[src/rtl/adder_pkg.sv]
// Shared types and sizing helpers for the serial adder family.
package adder_pkg;

  typedef enum logic [1:0] {
    IDLE = 2'd0,
    RUN  = 2'd1,
    DONE = 2'd2
  } state_t;

  function automatic int num_digits(input int width, input int digit);
    return (digit > 0) ? width / digit : 1;
  endfunction

  // Counter needs at least one bit even when a single digit covers the word.
  function automatic int cnt_width(input int width, input int digit);
    int n;
    n = num_digits(width, digit);
    return (n > 1) ? $clog2(n) : 1;
  endfunction

endpackage

[src/rtl/digit_adder.sv]
// DIGIT-bit combinational ripple slice; also exposes the carry into its MSB
// so the caller can detect signed overflow on the final digit.
module digit_adder #(
  parameter int DIGIT = 4
) (
  input  logic [DIGIT-1:0] a,
  input  logic [DIGIT-1:0] b,
  input  logic             cin,
  output logic [DIGIT-1:0] sum,
  output logic             cout,
  output logic             c_msb
);

  logic [DIGIT:0] c;

  assign c[0] = cin;

  for (genvar i = 0; i < DIGIT; i++) begin : g_fa
    assign sum[i]   = a[i] ^ b[i] ^ c[i];
    assign c[i+1]   = (a[i] & b[i]) | (c[i] & (a[i] ^ b[i]));
  end

  assign cout  = c[DIGIT];
  assign c_msb = c[DIGIT-1];

endmodule

[src/rtl/digit_serial_adder.sv]
// Digit-serial add/sub: result valid WIDTH/DIGIT cycles after acceptance.
// Accepts only in IDLE; out_ready low parks the result in DONE indefinitely.
module digit_serial_adder
  import adder_pkg::*;
#(
  parameter int WIDTH = 32,
  parameter int DIGIT = 4
) (
  input  logic             clk,
  input  logic             rst_n,
  input  logic             in_valid,
  output logic             in_ready,
  input  logic [WIDTH-1:0] a,
  input  logic [WIDTH-1:0] b,
  input  logic             cin,
  input  logic             sub,
  output logic             out_valid,
  input  logic             out_ready,
  output logic [WIDTH-1:0] sum,
  output logic             cout,
  output logic             ovf,
  output logic             busy
);

  localparam int N  = num_digits(WIDTH, DIGIT);
  localparam int CW = cnt_width(WIDTH, DIGIT);

  if (DIGIT < 1 || DIGIT > WIDTH || (WIDTH % ((DIGIT < 1) ? 1 : DIGIT)) != 0) begin : g_bad_param
    $error("digit_serial_adder: DIGIT must be in 1..WIDTH and divide WIDTH");
  end

  state_t           state;
  logic [WIDTH-1:0] op_a;
  logic [WIDTH-1:0] op_b;
  logic [WIDTH-1:0] sum_sr;
  logic [WIDTH-1:0] sum_nxt;
  logic             carry;
  logic             ovf_r;
  logic [CW-1:0]    cnt;
  logic [DIGIT-1:0] d_sum;
  logic             d_cout;
  logic             d_cmsb;
  logic             last;

  digit_adder #(.DIGIT(DIGIT)) u_slice (
    .a     (op_a[DIGIT-1:0]),
    .b     (op_b[DIGIT-1:0]),
    .cin   (carry),
    .sum   (d_sum),
    .cout  (d_cout),
    .c_msb (d_cmsb)
  );

  // New digits enter at the top so after N shifts the word is in place.
  if (DIGIT == WIDTH) begin : g_full
    assign sum_nxt = d_sum;
  end else begin : g_shift
    assign sum_nxt = {d_sum, sum_sr[WIDTH-1:DIGIT]};
  end

  assign last = (cnt == CW'(N - 1));

  always_ff @(posedge clk or negedge rst_n) begin
    if (!rst_n) begin
      state  <= IDLE;
      op_a   <= '0;
      op_b   <= '0;
      sum_sr <= '0;
      carry  <= 1'b0;
      ovf_r  <= 1'b0;
      cnt    <= '0;
    end else begin
      case (state)
        IDLE: begin
          if (in_valid) begin
            op_a  <= a;
            op_b  <= sub ? ~b : b;
            carry <= cin ^ sub;
            cnt   <= '0;
            state <= RUN;
          end
        end
        RUN: begin
          op_a   <= op_a >> DIGIT;
          op_b   <= op_b >> DIGIT;
          sum_sr <= sum_nxt;
          carry  <= d_cout;
          cnt    <= cnt + CW'(1);
          if (last) begin
            ovf_r <= d_cmsb ^ d_cout;
            state <= DONE;
          end
        end
        DONE: begin
          if (out_ready) state <= IDLE;
        end
        default: state <= IDLE;
      endcase
    end
  end

  assign in_ready  = (state == IDLE);
  assign out_valid = (state == DONE);
  assign busy      = (state != IDLE);
  assign sum       = sum_sr;
  assign cout      = carry;
  assign ovf       = ovf_r;

endmodule

[config.mk]
export PLATFORM = asap7
export DESIGN_NAME = digit_serial_adder
export DESIGN_NICKNAME = d
export VERILOG_FILES = /design/src/rtl/adder_pkg.sv /design/src/rtl/digit_adder.sv /design/src/rtl/digit_serial_adder.sv
export SDC_FILE = /design/constraint.sdc
export NUM_CORES = 1
export LEC_CHECK = 0
export ABC_AREA = 1
export BUFFER_PORTS_ARGS = -buffer_cell BUFx2_ASAP7_75t_R
export CAP_MARGIN = 20
export CORE_UTILIZATION = 60
export CORNER = BC
export CTS_CLUSTER_DIAMETER = 50
export DETAILED_ROUTE_END_ITERATION = 6
export HOLD_SLACK_MARGIN = 3.0
export PLACE_DENSITY = 0.89
export SLEW_MARGIN = 20
export SYNTH_ARGS = -nofsm -noshare
export SYNTH_HDL_FRONTEND = slang
export SYNTH_HIERARCHICAL = 1
export SYNTH_MINIMUM_KEEP_SIZE = 0
export SYNTH_SLANG_ARGS = --single-unit
[constraint.sdc]
# times in ps, capacitances in fF
create_clock -name clk -period 360 [get_ports clk]
set_input_delay 72 -clock clk [delete_from_list [all_inputs] [get_ports clk]]
set_output_delay 72 -clock clk [all_outputs]
set_load 0.5 [all_outputs]
Yosys cells after proc, flatten, opt, wreduce, memory -nomap -nowiden
Index checks and enable logic that the tools add are counted.
Storage, ports and cells
  bits in registers: 103
  input bits: 70
  output and inout bits: 37
  word-level logic and storage cells: 56
Operators by class
  add/sub/neg operators: 1
  equal/unequal tests: 6
  multiplexer cells: 13
  bitwise gates (word level): 23
  reductions and logical operators: 6
Operators by type and width (number)
  $pmux W32 S2: 2
  $mux W32: 3
  $not A32 Y32: 1
  $xor A1 B1 Y1: 10
  $and A1 B1 Y1: 8
  $mux W2: 3
  $pmux W2 S3: 1
  $pmux W3 S2: 1
  $ne A2 B2 Y1 const B: 2
  $or A1 B1 Y1: 4
  $reduce_and A2 Y1: 2
  $reduce_bool A2 Y1: 2
  $add A3 B1 Y3 const B: 1
  $eq A3 B3 Y1 const B: 1
  $mux W3: 1
  $reduce_and A3 Y1: 1
  $eq A2 B1 Y1 const B: 1
  $eq A2 B2 Y1 const B: 1
  $logic_not A2 Y1: 1
  $ne A2 B1 Y1 const B: 1
  $pmux W1 S2: 1
  $mux W1: 1

Logic depth before layout (Yosys ltp)
Gate-level depths: netlist of run 1.
  word-level depth: 10
  mapped depth: 13
  gate-level depth less buffers: 13

Hierarchy
Netlist of run 1, hierarchy kept.
By module, submodules not included
  digit_serial_adder: instances 1, cells each 683, area an instance 92.831 um^2, sequential area each 39.045 um^2
  digit_adder: instances 1, cells each 12, area an instance 1.400 um^2, sequential area each 0.000 um^2

Worst setup path before layout of run 1
Ideal clock, no wire load.
  path type: flip-flop to flip-flop
  start: register op_b[0]
  end: register sum_sr[31], in the netlist sum[31]
  setup time: 14.8 ps
  arrival: 222.6 ps
  required time: 345.2 ps
  path slack: 122.6 ps
  cell stages (with the launch flop): 12
  path buffers: 0
  clock period less this slack: 237.4 ps
  path through: DFFASRHQNx1 -> INVx1 -> FAx1 -> INVx3 -> FAx1 -> INVx3 -> FAx1 -> INVx3 -> FAx1 -> INVx3 -> AND3x1 -> AO21x1
Between the ends
  word-level cells in the longest chain between the ends: 8
  elaborated cells on any way between the ends: 9
  classes of those cells: 9 x bitwise
RTL lines
  start: declaration: RTL line digit_serial_adder.sv:34  | logic [WIDTH-1:0] op_b;
  start signal: assignment: RTL line digit_serial_adder.sv:77  | op_b <= sub ? ~b : b;
  start signal: assignment: RTL line digit_serial_adder.sv:85  | op_b <= op_b >> DIGIT;
  $xor A1 B1 Y1: RTL line digit_adder.sv:20  | assign c[i+1] = (a[i] & b[i]) | (c[i] & (a[i] ^ b[i]));
  $and A1 B1 Y1: RTL line digit_adder.sv:20
  $or A1 B1 Y1 *: RTL line digit_adder.sv:20
  $and A1 B1 Y1 *: RTL line digit_adder.sv:20
  $or A1 B1 Y1 *: RTL line digit_adder.sv:20
  $and A1 B1 Y1 *: RTL line digit_adder.sv:20
  $or A1 B1 Y1 *: RTL line digit_adder.sv:20
  net d_cmsb: RTL line digit_serial_adder.sv:42  | logic d_cmsb;
  $xor A1 B1 Y1 *: RTL line digit_adder.sv:19  | assign sum[i] = a[i] ^ b[i] ^ c[i];
  net d_sum[3]: RTL line digit_serial_adder.sv:40  | logic [DIGIT-1:0] d_sum;
  end signal: assignment: RTL line digit_serial_adder.sv:86  | sum_sr <= sum_nxt;
  end: declaration: RTL line digit_serial_adder.sv:35  | logic [WIDTH-1:0] sum_sr;
The timed path passes the listed nets; every way through them passes the cells marked *.
A chain may end at the register's enable or synchronous reset.

Worst setup path after layout of run 1
  start: register state[0]
  end: register cnt[0]
Between the ends
  word-level cells in the longest chain between the ends: 3
  elaborated cells on any way between the ends: 6
  classes of those cells: 2 x eq/ne; 1 x mux; 3 x reduce/logical
RTL lines
  start: declaration: RTL line digit_serial_adder.sv:32  | state_t state;
  start signal: assignment: RTL line digit_serial_adder.sv:65  | state <= IDLE;
  start signal: assignment: RTL line digit_serial_adder.sv:80  | state <= RUN;
  start signal: assignment: RTL line digit_serial_adder.sv:91  | state <= DONE;
  $eq A2 B1 Y1 or $logic_not A2 Y1 (tied branches): RTL line digit_serial_adder.sv:73  | case (state)
  $reduce_bool A2 Y1 (no line) or $ne A2 B2 Y1 (tied branches)
  $reduce_and A2 Y1 (no line)
  end signal: assignment: RTL line digit_serial_adder.sv:88  | cnt <= cnt + CW'(1);
  end: declaration: RTL line digit_serial_adder.sv:39  | logic [CW-1:0] cnt;
Parallel ways exist; a longest one is shown, timed or not.

==> metrics.md, run 1 <==
| Metric | Value |
|---|---|
| Status | finished clean |
| Worst Setup End Kind | register |
| Clk sinks | 103 |
| Sequential area share after synthesis | 41.44% |
| Non-filler cells, final | 973 |
| Worst Path Max Fanout | 95 |
| DP HPWL | 1125 µm |
| Worst-case vdd ir drop | 0.01032 V |
| Overflow after GRT | 0 |
| Synth area leaders | DFFASRHQNx1 (41%), NOR2x1 (11%), OAI21x1 (11%), INVx1 (6.3%), XOR2x2 (5.8%) |
| Worst-case clock buffer depth | 2 |
| Setup bufs post-CTS | 0 |
| CTS Root Cell | BUFx4 |
| CTS tree | done |
| Port Buffers | 106 |
| Post-Layout Inst Area | 107.4 µm² |
| Worst slew pin tran | 186.4 ps |
| Worst r2r src | state[0] |
| Final slew viol count | 0 |
| Initial core utilization | 60.82% |
| DR vias/cell | 6.012 |
| GR Util All Layers | 9.345% |
| Ports | 107 |
| Slew HR | 41.74% |
| First-pass GRT wire length | 2583 µm |
| DIE WIDTH | 14.53 µm |
| P&R area growth vs syn | 13.94% |
| Worst hold path type | in2async |
| Skew-Pair Late Insertion Delay | 49 ps |
| Mean Syn Cell Area | 0.1356 µm² |
| Static Leak | 48.48 nW |
| Mapped Cells | 695 |
| Unrepaired setup endpoints after global routing | false |
| Largest net degree at the start of global routing | 96 |
| Post-CTS resize count | 0 |
| Synthesis-stage register bit count | 103 |
| Share of cells above drive strength 1 | 20.54% |
| Final Hold Viols | 0 |
| Die height | 14.53 µm |
| Drt first pass iters | 4 |
| Final hold slack | 26.43 ps |
| Reg2reg setup slack | 89 ps |
| Vias in the first global route | 5665 |
| Slowest-stage cell, CP | DFFASRHQNx1 |
| Pwr dens | 24240 nW/µm² |
| Initial DRC Count | 195 |
| Setup Skew | 3.615 ps |
| Final #Nets | 951 |
| Routed Wire Length | 1531 µm |
| Number of routed nets with antenna violations | 0 |
| Yosys cell types | 23 |
| Area of the mapped netlist | 94.23 µm² |
| Fmax | 3694 MHz |
| Antenna Cells | 0 |
| Placed Cells | 958 |
| Fill count | 822 |
| Area after DPL | 105.8 µm² |
| Slowest stage delay, CP | 59 ps |
| Post-synth ARST share | 100.0% |
| DRC viols | 0 |
| Vias post-DR | 5850 |
| WS Path Type | reg2reg |
| Crit path capture | cnt[0] |
| Arrival time at the worst endpoint | 306 ps |
| WP data required | 395 ps |
| Most used DFF post-synth | DFFASRHQNx1 |
| Global placement routability congestion | 0.5570 |
| Cell with the most instances after synthesis | INVx1 |
| Total number of yosys warnings | 33 |
| CP Launch Type | register |
| Clock buffer count from CTS | 9 |
| Final-report setup violation count | 0 |
| Synth area leader | DFFASRHQNx1 |
| Most frequent cells after synthesis | INVx1 (135), NOR2x1 (121), DFFASRHQNx1 (103) |
| CTS clk-pin slew, worst paths | 22 ps |
| Core Region | 154.9 µm² |
| Post-layout min period | 270.7 ps |
| Synth top area share | 41.44% |
| Worst path cell trace | BUFx3, INVx3, NAND2x2, BUFx6f, NAND2x1, OA21x2 |
| Hold_buf cts | 0 |
| DR WL/cell | 1.573 µm |
| Die area | 211.2 µm² |
| FP Rows | 46 |
| Reg2Reg Depth | 6 |
| Setup crit start | state[0] |
| Fin crit share | 75.20% |
| H-tree Lvls | 3 |
| Post-layout util | 69.30% |
| RR Endpoint | cnt[0] |
| Setup_tns | 0 ps |
| Max-capacitance violation count | 0 |
stage by stage:
step | total power [W] | setup WS, ps
CTS | 0.002600 | 90.68
global placement | 0.002350 | 118.4
floorplan | 0.002222 | 122.6
finish | 0.002603 | 89.27
global route | 0.002704 | 84.48
detailed placement | 0.002373 | 111.9
cell usage in the layout, fill, tap and decap left out, types with 2 or more instances in the layout:
cell / synthesis / final
INVx1: 135 / 135
XOR2x2: 34 / 34
BUFx4: 0 / 9
NOR2x1: 121 / 121
FAx1: 4 / 4
DFFASRHQNx1: 103 / 103
AND3x1: 5 / 5
NAND2x2: 2 / 2
OAI22x1: 5 / 5
AOI21x1: 33 / 33
INVx3: 11 / 13
NAND2x1: 40 / 40
INVx5: 0 / 2
AO21x1: 33 / 33
NAND3x1: 2 / 2
OAI21x1: 87 / 87
NOR3x1: 29 / 29
TIEHIx1: 1 / 103
BUFx6f: 8 / 5
INVx2: 2 / 2
BUFx3: 19 / 4
BUFx2: 15 / 107
sequential cells by signal, indices dropped and copies added, names as in the netlist:
signal and flops:
op_a 32, op_b 32, sum 32, cnt 3
state 2, cout 1, ovf 1
worst min path at each step:
stage / end / cells after the start
finish: sum[16] / 1
global route: sum[16] / 1
CTS: sum[16] / 1
detailed placement: op_a[31] / 1
global placement: op_a[31] / 1
floorplan: op_a[28] / 1
where the power goes:
part	leakage, nW	total (W)	internal, W	switching (W)
registers	11.8	0.000840	0.000713	0.000127
clock network	1.22	0.000234	0.0000900	0.000144
logic	35.4	0.00153	0.000622	0.000907
cell type report:
cell class	count	area (µm²)	share of cell area [%]
clock buffers	11	1.225	1.141
clock inverters	4	0.3499	0.3259
inverters	148	6.823	6.355
multi-input cells	397	43.93	40.92
flip-flops and latches	103	39.05	36.37
well taps	92	2.683	2.499
tie cells	103	4.505	4.196
repair buffers	115	8.806	8.202
worst max-delay path: cells and delay by family, from the launching register on:
family | cells | cell delay (ps)
AO/OA/AOI/OAI | 1 | 19
buffers and inverters | 3 | 86
flip-flops | 1 | 59
AND/OR/NAND/NOR | 2 | 39
per-layer routing:
layer | wire (µm) | global-route usage, % | share of wire, % | up-vias
M7 | 0 | 0 | 0 | -
M6 | 0 | 0 | 0 | 0
M5 | 60 | 3.152 | 3.9 | 0
M4 | 162 | 2.629 | 11 | 60
M3 | 773 | 18.99 | 50 | 311
M2 | 535 | 20.98 | 35 | 3134
M1 | - | - | - | 2345
cells by family after synthesis:
kind of cell / after synthesis / synth area share (%)
AND/OR/NAND/NOR: 199 / 21.00
AO/OA/AOI/OAI: 159 / 18.80
flip-flops: 103 / 41.44
XOR/XNOR: 35 / 5.957
adder cells (fa/ha/maj): 4 / 0.8665
buffers and inverters: 194 / 11.90
other: 1 / 0.04642
Power figures use the tool's default switching activity.
==> run 2, diff against run 1 <==
ABC_AREA = 0   (was 1)
CORE_UTILIZATION = 57   (was 60)
PLACE_DENSITY = 0.87   (was 0.89)
clock period = 280 ps   (was 360 ps; I/O delays follow)
==> metrics.md, run 2 <==
| Metric | Value |
|---|---|
| Status | finished clean |
| Most frequent cells after synthesis | DFFASRHQNx1 (103), INVx1 (86), OR3x1 (62) |
| Fill count | 646 (-21%) |
| Port Buffers | 106 (unchanged) |
| Commonest non-fill, non-tap cell in the layout | BUFx2 |
| Final Hold Viols | 0 (unchanged) |
| Ports | 107 (unchanged) |
| Mapped Cells | 509 (-27%) |
| DRC viols | 0 (unchanged) |
| Final hold slack | 18.79 ps (-7.647 ps) |
| Number of routed nets with antenna violations | 0 (unchanged) |
| Skew-Pair Late Insertion Delay | 49 ps (about the same) |
| Worst Setup End Kind | output port |
| Initial DRC Count | 152 (-22%) |
| Initial core utilization | 57.59% (-3.2 points) |
| Mean Syn Cell Area | 0.1532 µm² (+13%) |
| Synth top area share | 50.07% (+8.6 points) |
| CTS clk-pin slew, worst paths | 21 ps (about the same) |
| WS Path Type | reg2out |
| Worst-case clock buffer depth | 2 (unchanged) |
| Static Leak | 42.78 nW (-12%) |
| FP Rows | 43 (-6.5%) |
| Non-filler cells, final | 788 (-19%) |
| Die height | 13.70 µm (-5.7%) |
| Largest net degree at the start of global routing | 61 (-36%) |
| Drt first pass iters | 4 (unchanged) |
| Routed Wire Length | 1499 µm (-2.1%) |
| Most used DFF post-synth | DFFASRHQNx1 |
| Unrepaired setup endpoints after global routing | false |
| CP Launch Type | register |
| Vias post-DR | 5449 (-6.9%) |
| GR Util All Layers | 9.946% (+0.60 points) |
| P&R area growth vs syn | 17.78% |
| Area of the mapped netlist | 77.99 µm² (-17%) |
| Sequential Area | 39.05 µm² (unchanged) |
| Die area | 187.6 µm² (-11%) |
| Sequential share of power | 35.4% (+3.1 points) |
| CTS Root Cell | BUFx4 |
| Max-capacitance violation count | 0 (unchanged) |
| Worst slew pin tran | 133.2 ps (-53.19 ps) |
| Overflow after GRT | 0 (unchanged) |
| WP data required | 224 ps (-171 ps) |
| DIE WIDTH | 13.70 µm (-5.7%) |
| Fmax | 3676 MHz |
| Reg2reg setup slack | 22 ps (-67 ps) |
| Placed Cells | 773 (-19%) |
| Clk sinks | 103 (unchanged) |
| Area of the multi-input gates | 29.89 µm² (-32%) |
| Synth area leaders | DFFASRHQNx1 (50%), OR3x1 (7.0%), XNOR2x2 (6.2%), OA222x2 (6.1%), INVx1 (4.8%) |
| Total number of yosys warnings | 33 (unchanged) |
| Switching pwr | 0.001174 W (-0.31%) |
| Setup_tns | 0 ps (unchanged) |
| Vias in the first global route | 5092 (-10%) |
| Synthesis-stage register bit count | 103 (unchanged) |
| P_int | 0.001934 W (+36%) |
| CTS tree | done |
| Post-layout min period | 272.1 ps |
| Yosys cell types | 29 (+26%) |
| Post-synth ARST share | 100.0% (unchanged) |
| Synth area leader | DFFASRHQNx1 |
| Global placement routability congestion | 0.6019 (+8.1%) |
| Final #Nets | 774 (-19%) |
| Antenna Cells | 0 (unchanged) |
| Cell with the most instances after synthesis | DFFASRHQNx1 |
| H-tree Lvls | 3 (unchanged) |
| Share of cells above drive strength 1 | 40.74% (+20 points) |
| Clock share of power | 9.1% (about the same) |
| Setup Skew | 3.824 ps (+0.2090 ps) |
| Worst hold path type | in2async |
| Pwr dens | 33840 nW/µm² (+40%) |
| Worst-case vdd ir drop | 0.009156 V (-11%) |
| Sequential area share after synthesis | 50.07% (+8.6 points) |
| Final-report setup violation count | 0 (unchanged) |
| DR WL/cell | 1.902 µm (+21%) |
| Hold_buf cts | 0 (unchanged) |
| Logic pwr share | 55.6% (-3.1 points) |
| First-pass GRT wire length | 2469 µm (-4.4%) |
| Fin crit share | 97.16% |
| Clock buffer count from CTS | 9 (unchanged) |
| Switching share of power | 37.78% (-7.5 points) |
| Slew HR | 58.37% (+17 points) |
| Most frequent cells in the layout | BUFx2 (108), DFFASRHQNx1 (103), TIEHIx1 (103), INVx1 (86), OR3x1 (62) |
| Arrival time at the worst endpoint | 216 ps (-90 ps) |
| Final slew viol count | 0 (unchanged) |
| DP HPWL | 1077 µm (-4.3%) |
| Core Region | 135.4 µm² (-13%) |
| DR vias/cell | 6.915 (+15%) |
| Worst Path Max Fanout | 60 (-37%) |
==> run 2: changes by cell type after synthesis, sizes merged, moves of 6 or more <==
cell | previous run | this run
BUF | 46 | 40
OR3 | 0 | 62
OA21 | 1 | 32
OAI21 | 87 | 6
OA211 | 0 | 28
XNOR2 | 1 | 30
NOR2 | 121 | 0
NAND2 | 42 | 5
AO21 | 33 | 8
XOR2 | 34 | 4
INV | 148 | 114
NOR3 | 29 | 0
OA222 | 0 | 27
==> run 2: area by class of cell <==
cell class | count | share of cell area [%]
Multi-Input combinational cell | 251 | 32.54
Tie cell | 103 | 4.905
Clock buffer | 12 | 1.413
Tap cell | 86 | 2.730
Clock inverter | 1 | 0.07937
Timing Repair Buffer | 118 | 9.778
Sequential cell | 103 | 42.51
Inverter | 114 | 6.048
==> run 2: cell families (layout without fill, tap and decap cells) <==
group	count (synthesis)	count (layout)	synth area share, %
xor gates and xnor gates	34	34	6.992
and+or+nand+nor	78	78	8.899
buffers and inverters	154	245	11.55
adders and majority gates	4	4	1.047
other	1	103	0.05609
AOI/OAI and AO/OA	135	135	21.39
DFF	103	103	50.07
==> run 2: metrics by stage <==
| step | power (W) | util, % | instance area, µm² | setup slack (ps) |
|---|---|---|---|---|
| 2_1_floorplan | 0.002618 | - | 82.45 | 40.71 |
| 3_3_place_gp | 0.002792 | 66.67 | 90.28 | 36.80 |
| 3_5_place_dp | 0.002832 | 66.67 | 90.28 | 28.10 |
| 4_1_cts | 0.003104 | 67.68 | 91.65 | 4.492 |
| 5_1_grt | 0.003213 | 67.83 | 91.85 | 0.5289 |
| 6_report | 0.003108 | 67.83 | 91.85 | 7.950 |
==> run 2: layer usage <==
layer / up-vias / track usage [%] / wire length (µm)
M1: 1969 / - / -
M2: 2960 / 23.00 / 508
M3: 448 / 19.46 / 755
M4: 72 / 2.872 / 174
M5: 0 / 3.715 / 61
M6: 0 / 0 / 0
M7: - / 0 / 0
==> run 2: critical path, stage by stage (launching register included) <==
cell         delay (ps)
DFFASRHQNx1          57
BUFx4f               43
AND2x4               32
INVx1                 9
BUFx2                13
==> run 2: worst paths after layout <==
kind | startpoint | endpoint | cells past startpoint
setup / recovery | state[0] | busy | 4
hold / removal | rst_n | op_a[6] | 1
setup reg to reg | op_a[0] | sum[31] | 11
hold reg to reg | op_a[23] | op_a[23] | 1
max in group asynchronous | rst_n | sum[1] | 2
min in group clk | a[30] | op_a[30] | 2
==> run 2: repair_timing <==
action,4_1_cts,5_1_grt
setup buffers,0,2
endpoints found under the hold margin,0,0
resized for setup,0,2
endpoints found under the setup margin,0,3
==> run 2: power by group through the flow <==
stage | registers (W) | logic (W) | clock network (W)
after floorplan | 0.00109 | 0.00153 | 0
after global placement | 0.00112 | 0.00168 | 0
after detailed placement | 0.00112 | 0.00171 | 0
after CTS | 0.00110 | 0.00172 | 0.000284
after global routing | 0.00111 | 0.00180 | 0.000299
final | 0.00110 | 0.00173 | 0.000281
